### src/rtl/branch_redirect_ctrl.sv
// Branch prediction tracker: in-order queue of fetch predictions checked against execute resolutions.
// Mispredict -> registered flush one cycle later, then fetch held RECOVER_CYCLES; queue_full back-pressures fetch.
module branch_redirect_ctrl #(
    parameter int ADDR_WIDTH     = 16,
    parameter int DEPTH          = 4,
    parameter int RECOVER_CYCLES = 2,
    parameter int CNT_WIDTH      = 16
) (
    input  logic                  clk,
    input  logic                  reset,
    input  logic                  stall,
    input  logic [ADDR_WIDTH-1:0] pc,
    input  logic                  pred_valid,
    input  logic                  pred_taken,
    input  logic [ADDR_WIDTH-1:0] pred_target,
    input  logic                  resolve_valid,
    input  logic                  resolve_taken,
    input  logic [ADDR_WIDTH-1:0] resolve_target,
    output logic                  flush,
    output logic [ADDR_WIDTH-1:0] flush_address,
    output logic                  fetch_hold,
    output logic                  queue_full,
    output logic                  underflow,
    output logic [CNT_WIDTH-1:0]  branch_count,
    output logic [CNT_WIDTH-1:0]  mispredict_count
);
    localparam int PTR_W = $clog2(DEPTH);
    localparam int RC_W  = $clog2(RECOVER_CYCLES + 1);
    localparam logic [PTR_W:0] FULL_OCC = (PTR_W+1)'(DEPTH);

    typedef struct packed {
        logic                  taken;
        logic [ADDR_WIDTH-1:0] target;
        logic [ADDR_WIDTH-1:0] fallthrough;
    } entry_t;

    typedef enum logic {IDLE, RECOVER} state_t;

    entry_t           mem [DEPTH];
    entry_t           head;
    logic [PTR_W-1:0] rd_ptr, wr_ptr;
    logic [PTR_W:0]   occ, occ_nxt;
    logic [RC_W-1:0]  rcnt;
    state_t           state, state_nxt;
    logic             idle, pop, push, mismatch, mispredict;

    assign head     = mem[rd_ptr];
    assign idle     = (state == IDLE);
    assign pop      = idle && resolve_valid && (occ != '0);
    assign mismatch = (head.taken != resolve_taken) ||
                      (head.taken && resolve_taken && (head.target != resolve_target));
    assign mispredict = pop && mismatch;
    // A full queue still accepts a push when a correct pop frees the head slot in the same cycle.
    assign push = idle && pred_valid && !stall && !flush && !mispredict &&
                  (!queue_full || pop);

    always_comb begin
        state_nxt = state;
        case (state)
            IDLE:    if (mispredict) state_nxt = RECOVER;
            RECOVER: if (rcnt == RC_W'(1)) state_nxt = IDLE;
            default: state_nxt = IDLE;
        endcase
    end

    always_comb begin
        occ_nxt = occ;
        if (mispredict)
            occ_nxt = '0;
        else if (push && !pop)
            occ_nxt = occ + (PTR_W+1)'(1);
        else if (pop && !push)
            occ_nxt = occ - (PTR_W+1)'(1);
    end

    always_ff @(posedge clk) begin
        if (push)
            mem[wr_ptr] <= '{taken: pred_taken, target: pred_target,
                             fallthrough: pc + ADDR_WIDTH'(2)};
    end

    always_ff @(posedge clk) begin
        if (reset) begin
            state            <= IDLE;
            rcnt             <= '0;
            rd_ptr           <= '0;
            wr_ptr           <= '0;
            occ              <= '0;
            flush            <= 1'b0;
            flush_address    <= '0;
            fetch_hold       <= 1'b0;
            queue_full       <= 1'b0;
            underflow        <= 1'b0;
            branch_count     <= '0;
            mispredict_count <= '0;
        end else begin
            state      <= state_nxt;
            fetch_hold <= (state_nxt == RECOVER);
            flush      <= mispredict;
            occ        <= occ_nxt;
            queue_full <= (occ_nxt == FULL_OCC);

            if (mispredict)
                rcnt <= RC_W'(RECOVER_CYCLES);
            else if (state == RECOVER)
                rcnt <= rcnt - RC_W'(1);

            if (mispredict) begin
                flush_address <= resolve_taken ? resolve_target : head.fallthrough;
                rd_ptr        <= '0;
                wr_ptr        <= '0;
            end else begin
                if (push) wr_ptr <= wr_ptr + PTR_W'(1);
                if (pop)  rd_ptr <= rd_ptr + PTR_W'(1);
            end

            if (idle && resolve_valid && (occ == '0))
                underflow <= 1'b1;
            if (pop && (branch_count != '1))
                branch_count <= branch_count + CNT_WIDTH'(1);
            if (mispredict && (mispredict_count != '1))
                mispredict_count <= mispredict_count + CNT_WIDTH'(1);
        end
    end
endmodule

### config.mk
export PLATFORM = asap7
export DESIGN_NAME = branch_redirect_ctrl
export DESIGN_NICKNAME = d
export VERILOG_FILES = /design/src/rtl/branch_redirect_ctrl.sv
export SDC_FILE = /design/constraint.sdc
export NUM_CORES = 1
export LEC_CHECK = 0
export ABC_AREA = 1
export BUFFER_PORTS_ARGS = -buffer_cell BUFx4_ASAP7_75t_R
export CORE_AREA = 3 3 14.8 26.6
export CORNER = BC
export DETAILED_ROUTE_END_ITERATION = 16
export DIE_AREA = 0 0 17.8 29.6
export PLACE_DENSITY = 0.76
export SETUP_SLACK_MARGIN = 15.0
export SYNTH_ARGS = -nofsm -noshare
export SYNTH_HDL_FRONTEND = slang
export SYNTH_SLANG_ARGS = --single-unit
### constraint.sdc
# times in ps, capacitances in fF
create_clock -name clk -period 675 [get_ports clk]
set_input_delay 67.5 -clock clk [delete_from_list [all_inputs] [get_ports clk]]
set_output_delay 67.5 -clock clk [all_outputs]
set_load 0.5 [all_outputs]
==> out/results.ini, run 1 <==
[run_status]
run_status = complete, no violations

[sta]
maxSlewHeadroom_pct = 13.5
fin_hold_ws_ps = 26.0
rsz0062_at_grt = false
hold_violations = 0
timing.fmax_mhz = 1840
setup_tns_ps = 0
timing.final.max_slew_violations = 0
setup_viol_count_final = 0
finalCritPeriodShare_pct = 80.5
finalWorstPathRequiredPeriod_ps = 543
worst_slew_pin_slew_ps = 277
finClkSkew_ps = 7.23

[worst_setup_path]
criticalPathCategory = reg -> reg
slowest_stage = NAND2x2_ASAP7_75t_R
worstPathRequired_ps = 726
timing.critical_path.cells = BUFx6f, NAND2x1, AOI21x1, OAI21x1, NAND2x1, NAND2x1, NOR2x1, NAND3x1, OAI21x1, NAND2x2, NOR2x2, NAND2x2, INVx3, NOR2x1, AO21x1
cp_slowest_stage_delay_ps = 60
critPathLaunchType = register
arrival_ps = 594
crit_path_frequent_cell = NAND2x1_ASAP7_75t_R
timing.critical_path.to = mem[0][2]
r2r_slack_ps = 132
rr_worst_depth = 15
critical_path.max_fanout = 88
critical_path.top_delay_family = simple AND/OR/NAND/NOR gates
worst-path-stages = 15
cp-end-kind = register
critical_path.reg2reg.endpoint = mem[0][2]
critical_path_buf_inv_count = 2

[route]
drt_drc_violations_left = 0
drt_wl_total_um = 3110
post_drt_wl_per_cell_um = 2.11
vias_per_cell = 6.73
ant_nets = 0
vias = 9931
dr.pass1.iters = 4
drt_first_iter_violations = 146

[finish]
antenna_cells_inserted = 0
number_of_fill_cells = 1548
most-common-layout-cells = 194 x DFFHQNx1_ASAP7_75t_R, 190 x NOR2x1_ASAP7_75t_R, 181 x AO21x1_ASAP7_75t_R
design_area_um2 = 166
finish.utilization_pct = 60.8
finalNonFillerCells = 1475
layout.cells.most_common = DFFHQNx1_ASAP7_75t_R
final_layout_size_suffix_gt1_share_pct = 19.0
area.growth.synth_to_final_pct = 11.4
num-nets-final = 1345

[placement]
hpwl_um = 2280
place_inst = 1443
placement.cell_area_um2 = 158
finalWeightedCongestion = 0.569
io_buffers = 106

[clock_network]
cts-resized-gates = 0
post-cts-setup-buffer-count = 0
clock_tree_from_tritoncts = built
htree_levels = 4
root_buffer = BUFx8_ASAP7_75t_R
clock_sinks = 195
insertion_delay_ps = 62
cts_hold_repair.buffers = 0
numCtsBuffers = 17
clk_path_buf_depth = 2
clkTransAtPathRegs_ps = 12

[worst_hold_path]
number_of_cells_on_the_worst_hold_path = 2
hold_path.class = in -> reg

[die]
die_h_um = 29.6
floorplan.initialDensity_pct = 54.6
floorplan.rows = 86
die_w_um = 17.8
core_area_um2 = 273
fp.dieArea_um2 = 527
io_pins = 107

[yosys]
postSynth.asyncResetShare_pct = 0
synth_area_per_cell_um2 = 0.122
yosysWarnings = 1
postSynthCellCount = 1227
ys_types = 38
synthesis.nets = 1282
post_synth_instance_area_um2 = 149
ys_dominant_reg_cell = DFFHQNx1_ASAP7_75t_R
synth_seq_area_share_pct = 38.1
synth_register_bits = 195

[global_route]
grt.overflow.total = 0
maximum_number_of_pins_on_one_net_before_global_route_repair = 89
number_of_global_route_vias_before_repair = 9439
grt_pass1_wl_um = 4810
global_router_s_overall_resource_usage_pct = 7.13

[power]
cellLeakagePower_uw = 0.104
pwr_density_cell_nw_per_um2 = 11900
max-vdd-ir-drop_v = 0.00452

[flow_run]
timing.max_cap.violations = 0

-- sequential cells by signal (all words and copies together), names as in the netlist, named ones only --
signal / count
state: 1
mem: 132
branch_count: 16
rd_ptr: 2
flush: 1
underflow: 1
mispredict_count: 16
queue_full: 1
flush_address: 16
rcnt: 2
occ: 3
wr_ptr: 2
-- report_power, final --
group | total, µW | internal, µW | leakage [µW] | switching (µW)
combinational | 732 | 337 | 0.0666 | 395
sequential | 760 | 679 | 0.0298 | 81.9
clock | 481 | 304 | 0.00735 | 177
total | 1970 | 1320 | 0.104 | 654
-- synth_stat cells, drive strengths merged (18+ instances only) --
cell type	instances	area (µm²)
BUF	67	7.06
AO21	210	18.8
NAND2	115	10.2
INV	179	7.98
DFFHQN	195	56.9
AND2	18	1.63
NAND3	22	3.53
AND3	38	3.32
AOI21	39	4.55
NOR2	191	16.8
OA21	23	2.35
OAI21	60	7.00
-- routing by layer --
layer	vias to the layer above	GRT usage, %	wire length, µm
M5	0	2.05	96
M6	0	0	0
M7	-	0	0
M2	5372	13.8	1110
M4	60	2.89	311
M1	4065	-	-
M3	434	15.7	1600
-- worst min path at each step --
stage	to	slack, ps	from
final	mem[3][18]	26	pred_target[2]
after global routing	mem[2][26]	24	pred_target[10]
after CTS	mem[3][18]	23	pred_target[2]
after detailed placement	branch_count[15]	37	branch_count[15]
after global placement	branch_count[15]	37	branch_count[15]
after floorplan	branch_count[15]	35	branch_count[15]
-- per-stage QoR --
stage | worst slack (ps) | total power, µW
floorplan | 363 | 1430
global placement | 194 | 1490
detailed placement | 183 | 1500
CTS | 186 | 1970
global route | 141 | 2030
finish | 132 | 1970
-- logic make-up after synthesis --
logic type      after synthesis  synth area share [%]
compound gates              355                  23.9
flops                       195                  38.1
xor+xnor                     17                  1.84
buf+inv                     246                  10.1
simple gates                414                  26.1
-- layout make-up --
type / count / area [µm²] / share of cell area, %
Tap cell: 172 / 5.02 / 3.02
Timing Repair Buffer: 111 / 11.3 / 6.80
Sequential cell: 195 / 56.9 / 34.2
Inverter: 179 / 7.98 / 4.80
Clock buffer: 29 / 7.29 / 4.38
Clock inverter: 3 / 0.496 / 0.298
Multi-Input combinational cell: 786 / 77.3 / 46.5
(Power assumes the default switching activity.)
==> run 2, diff against run 1 <==
==> constraint.sdc (replaced) <==
# times in ps, capacitances in fF
create_clock -name clk -period 540 [get_ports clk]
set_input_delay 54 -clock clk [delete_from_list [all_inputs] [get_ports clk]]
set_output_delay 54 -clock clk [all_outputs]
set_load 0.5 [all_outputs]
==> run 2 against run 1 <==
- maximum frequency increased by 25%
- wire length increased by 1.0%
- via count increased by 0.28%
- critical endpoint is now queue_full
- combinational power increased by 25%
- clock skew increased by 0.25 ps
- first-iteration DRC count decreased by 22%
- register-to-register slack got worse by 27 ps
==> out/results.ini, run 2 (synthesis results as in run 1) <==
[run_status]
run_status = complete, no violations

[clock_network]
clock_sinks = 195
root_buffer = BUFx8_ASAP7_75t_R
htree_levels = 4
clk_path_buf_depth = 2
clock_tree_from_tritoncts = built
cts-resized-gates = 0
clkTransAtPathRegs_ps = 12
post-cts-setup-buffer-count = 0
cts_hold_repair.buffers = 0
insertion_delay_ps = 63
numCtsBuffers = 17

[power]
pwr-share-comb_pct = 36.4
max-vdd-ir-drop_v = 0.00573
power_switching_share_pct = 33.2
power.total_uw = 2500
switching_power_uw = 832
cellLeakagePower_uw = 0.105
power.internal_uw = 1670
power_frac_clock_pct = 25.6
power_frac_seq_pct = 38.0
pwr_density_cell_nw_per_um2 = 15000

[placement]
io_buffers = 106
finalWeightedCongestion = 0.551
hpwl_um = 2300

[global_route]
grt.overflow.total = 0
grt_most_used_layer = M3
global_router_s_overall_resource_usage_pct = 7.21
groute.layer.m4.usage_pct = 3.10
grtUsagem3_pct = 16.0
maximum_number_of_pins_on_one_net_before_global_route_repair = 89
grt_pass1_wl_um = 4850
number_of_global_route_vias_before_repair = 9467
grt.m2_usage_pct = 14.0

[worst_setup_path]
critical_path.max_fanout = 88
cp-end-kind = register
timing.critical_path.cells = BUFx6f, NAND2x1, AOI21x1, OAI21x1, NAND2x1, NAND2x1, NOR2x1, NAND2x1, NOR2x1, AOI21x1, NOR2x1, INVx1, AOI21x1, NAND2x1, NOR2x1
cp_slowest_stage_delay_ps = 69
crit_path_frequent_cell = NAND2x1_ASAP7_75t_R
criticalPathCategory = reg -> reg
arrival_ps = 494
slowest_stage = NOR2x1_ASAP7_75t_R
critPathLaunchType = register
worstPathRequired_ps = 598

[sta]
finalWorstPathRequiredPeriod_ps = 436
setup_viol_count_final = 0
worst_slew_pin_slew_ps = 157
setup_tns_ps = 0
maxSlewHeadroom_pct = 51.0
timing.fmax_mhz = 2300
hold_violations = 0
rsz0062_at_grt = false
finClkSkew_ps = 7.48
finalCritPeriodShare_pct = 80.7
timing.final.max_slew_violations = 0

[die]
io_pins = 107
die_h_um = 29.6
die_w_um = 17.8
core_area_um2 = 273
fp.dieArea_um2 = 527
floorplan.initialDensity_pct = 54.6
floorplan.rows = 86

[route]
vias_per_cell = 6.74
drt_wl_total_um = 3140
drt_first_iter_violations = 114
drt_drc_violations_left = 0
post_drt_wl_per_cell_um = 2.13
vias = 9959
dr.pass1.iters = 4
ant_nets = 0

[flow_run]
timing.max_cap.violations = 0

[finish]
most-common-layout-cells = 194 x DFFHQNx1_ASAP7_75t_R, 190 x NOR2x1_ASAP7_75t_R, 181 x AO21x1_ASAP7_75t_R
largest-register = mem
num-nets-final = 1348
antenna_cells_inserted = 0
area.growth.synth_to_final_pct = 12.0
final_layout_size_suffix_gt1_share_pct = 19.1
layout.cells.most_common = DFFHQNx1_ASAP7_75t_R
largest_register_ffs = 132

[worst_hold_path]
hold_path.class = in -> reg

==> run 2: worst max-delay path: cells and delay by family (launching register included) <==
family | cells | cell delay (ps)
buf+inv | 2 | 76
flops | 1 | 47
simple gates | 9 | 188
compound gates | 4 | 81
==> run 2: final cells by class <==
class                           instances  area, µm²
Tap cell                              172       5.02
Multi-Input combinational cell        786       77.3
Inverter                              179       7.98
Clock inverter                          5      0.700
Timing Repair Buffer                  114       11.6
Sequential cell                       195       56.9
Fill cell                            1444        106
Clock buffer                           27       7.67
==> run 2: worst paths after layout <==
kind	from	end	slack, ps	cells after the start
min	pred_target[7]	mem[3][23]	13	2
max	register	queue_full	104	15
min reg2reg	branch_count[15]	branch_count[15]	37	1
max reg2reg	register	queue_full	104	15
==> run 2: per-layer routing <==
metal  part of all wire, %  wire, µm
M7                       0         0
M6                       0         0
M5                     2.5        80
M4                     9.9       311
M3                      52      1640
M2                      35      1110
==> run 2: power by group through the flow <==
stage	registers (µW)	clock network (µW)	logic (µW)
CTS	952	646	912
global placement	968	0	899
detailed placement	969	0	908
floorplan	957	0	831
global route	959	663	956
finish	951	641	913
==> run 2: through the flow <==
stage               cell area (µm²)  cells  setup slack, ps  utilization (%)  hold slack (ps)
floorplan                       149   1227              240                -             35.4
global placement                159   1446              118             58.1             36.7
detailed placement              159   1446              111             58.1             36.7
CTS                             167   1478              115             61.1             8.39
global route                    167   1478             93.4             61.1             10.2
finish                          167   1478              104             61.1             13.3
==> run 3, diff against run 2 <==
==> constraint.sdc (replaced) <==
# times in ps, capacitances in fF
create_clock -name clk -period 430 [get_ports clk]
set_input_delay 43 -clock clk [delete_from_list [all_inputs] [get_ports clk]]
set_output_delay 43 -clock clk [all_outputs]
set_load 0.5 [all_outputs]
==> run 3 against run 2 <==
- worst hold slack lost 10 ps
- non-clock buffer count grew 12
- count of clock-buffer cells in the layout is the same
- utilization grew 0.47 points
- wire length grew 0.86%
- power grew 26%
- global-route usage is essentially flat
- first-iteration DRC count shrank 12%
- setup slack lost 75 ps
- sequential share of layout area shrank 0.26 points
- largest power group unchanged
==> out/results.ini, run 3 (synthesis results as in run 1) <==
[global_route]
groute.layer.m4.usage_pct = 2.65
grt_pass1_wl_um = 4860
grtUsagem3_pct = 16.1
global_router_s_overall_resource_usage_pct = 7.23
grt.m2_usage_pct = 14.2
maximum_number_of_pins_on_one_net_before_global_route_repair = 56
grt_most_used_layer = M3
number_of_global_route_vias_before_repair = 9515
grt.overflow.total = 0

[power]
max-vdd-ir-drop_v = 0.00601
cellLeakagePower_uw = 0.106
pwr_density_cell_nw_per_um2 = 18800

[route]
vias_per_cell = 6.71
drt_drc_violations_left = 0
drt_first_iter_violations = 100
drt_wl_total_um = 3170
dr.pass1.iters = 4
ant_nets = 0
post_drt_wl_per_cell_um = 2.13
vias = 9998

[sta]
timing.fmax_mhz = 2500
worst_slew_pin_slew_ps = 130
setup_tns_ps = 0
hold_violations = 0
fin_hold_ws_ps = 2.78
maxSlewHeadroom_pct = 59.5
finClkSkew_ps = 10.4
finalWorstPathRequiredPeriod_ps = 401
finalCritPeriodShare_pct = 93.2
rsz0062_at_grt = false
timing.final.max_slew_violations = 0
setup_viol_count_final = 0

[finish]
largest_register_ffs = 132
num-nets-final = 1360
design_area_um2 = 168
antenna_cells_inserted = 0
most-common-layout-cells = 194 x DFFHQNx1_ASAP7_75t_R, 190 x NOR2x1_ASAP7_75t_R, 181 x AO21x1_ASAP7_75t_R
area.growth.synth_to_final_pct = 12.9
final_layout_size_suffix_gt1_share_pct = 19.9
largest-register = mem
layout.cells.most_common = DFFHQNx1_ASAP7_75t_R
finish.utilization_pct = 61.6

[clock_network]
root_buffer = BUFx8_ASAP7_75t_R
clk_path_buf_depth = 2
insertion_delay_ps = 64
clkTransAtPathRegs_ps = 13
cts-resized-gates = 0
htree_levels = 4
post-cts-setup-buffer-count = 0
numCtsBuffers = 17
clock_sinks = 195
clock_tree_from_tritoncts = built

[worst_hold_path]
hold_path.class = in -> reg

[worst_setup_path]
critPathLaunchType = register
worstPathRequired_ps = 483
critical_path.max_fanout = 55
criticalPathCategory = reg -> reg
arrival_ps = 453
cp-end-kind = register

[placement]
placement.cell_area_um2 = 160
finalWeightedCongestion = 0.559
io_buffers = 106
hpwl_um = 2380

[die]
die_h_um = 29.6
io_pins = 107
fp.dieArea_um2 = 527
floorplan.rows = 86
die_w_um = 17.8
floorplan.initialDensity_pct = 54.6
core_area_um2 = 273

[run_status]
run_status = complete, no violations

[flow_run]
timing.max_cap.violations = 0

-- run 3: final timing paths --
path              slack (ps)  depth (start not counted)                   to              from
setup / recovery          29                         16  mispredict_count[6]          register
hold / removal             3                          2            mem[1][0]             pc[0]
setup reg to reg          29                         16  mispredict_count[6]          register
hold reg to reg           37                          1     branch_count[15]  branch_count[15]
-- run 3: layout make-up --
type,instances,area [µm²]
fillers,1502,105
multi-input cells,786,77.3
flip-flops and latches,195,56.9
repair buffers,126,12.8
inverters,179,7.98
clock buffers,27,7.70
well taps,172,5.02
clock inverters,5,0.729
-- run 3: power by group --
| part | internal, µW | switching [µW] | leakage [µW] |
|---|---|---|---|
| sequential | 1060 | 129 | 0.0298 |
| clock | 522 | 292 | 0.00810 |
| combinational | 525 | 630 | 0.0684 |
-- run 3: timing repair --
action                                 in CTS  in global routing
endpoints found under the hold margin       7                  1
hold buffers                                3                  1
setup endpoints to repair                   0                  0
-- run 3: stage by stage --
step                setup WS [ps]  cells  power, µW
global placement             45.6   1454       2360
global route                 24.1   1490       3250
finish                       29.4   1490       3160
floorplan                     130   1227       2250
detailed placement           42.3   1454       2370
CTS                          41.0   1489       3170
-- run 3: metal layers --
layer  share of wire, %  wire length, µm  up-vias
M7                    0                0        -
M1                    -                -     4095
M3                   52             1660      422
M5                  2.7               87        0
M6                    0                0        0
M2                   36             1140     5424
M4                  9.1              289       57
-- run 3: critical path, stage by stage, from the launching register on --
cell and delay (ps):
DFFHQNx2_ASAP7_75t_R 49, BUFx6f_ASAP7_75t_R 32, NAND2x1_ASAP7_75t_R 32, INVx1_ASAP7_75t_R 11
NOR2x1_ASAP7_75t_R 10, OAI21x1_ASAP7_75t_R 8, NAND2x1_ASAP7_75t_R 13, NAND2x1_ASAP7_75t_R 8
NOR2x1_ASAP7_75t_R 12, NAND2x1_ASAP7_75t_R 10, NOR2x1_ASAP7_75t_R 13, AOI21x1_ASAP7_75t_R 22
BUFx3_ASAP7_75t_R 27, NAND2x1_ASAP7_75t_R 54, NOR2x1_ASAP7_75t_R 34, OAI21x1_ASAP7_75t_R 16
AOI21x1_ASAP7_75t_R 9
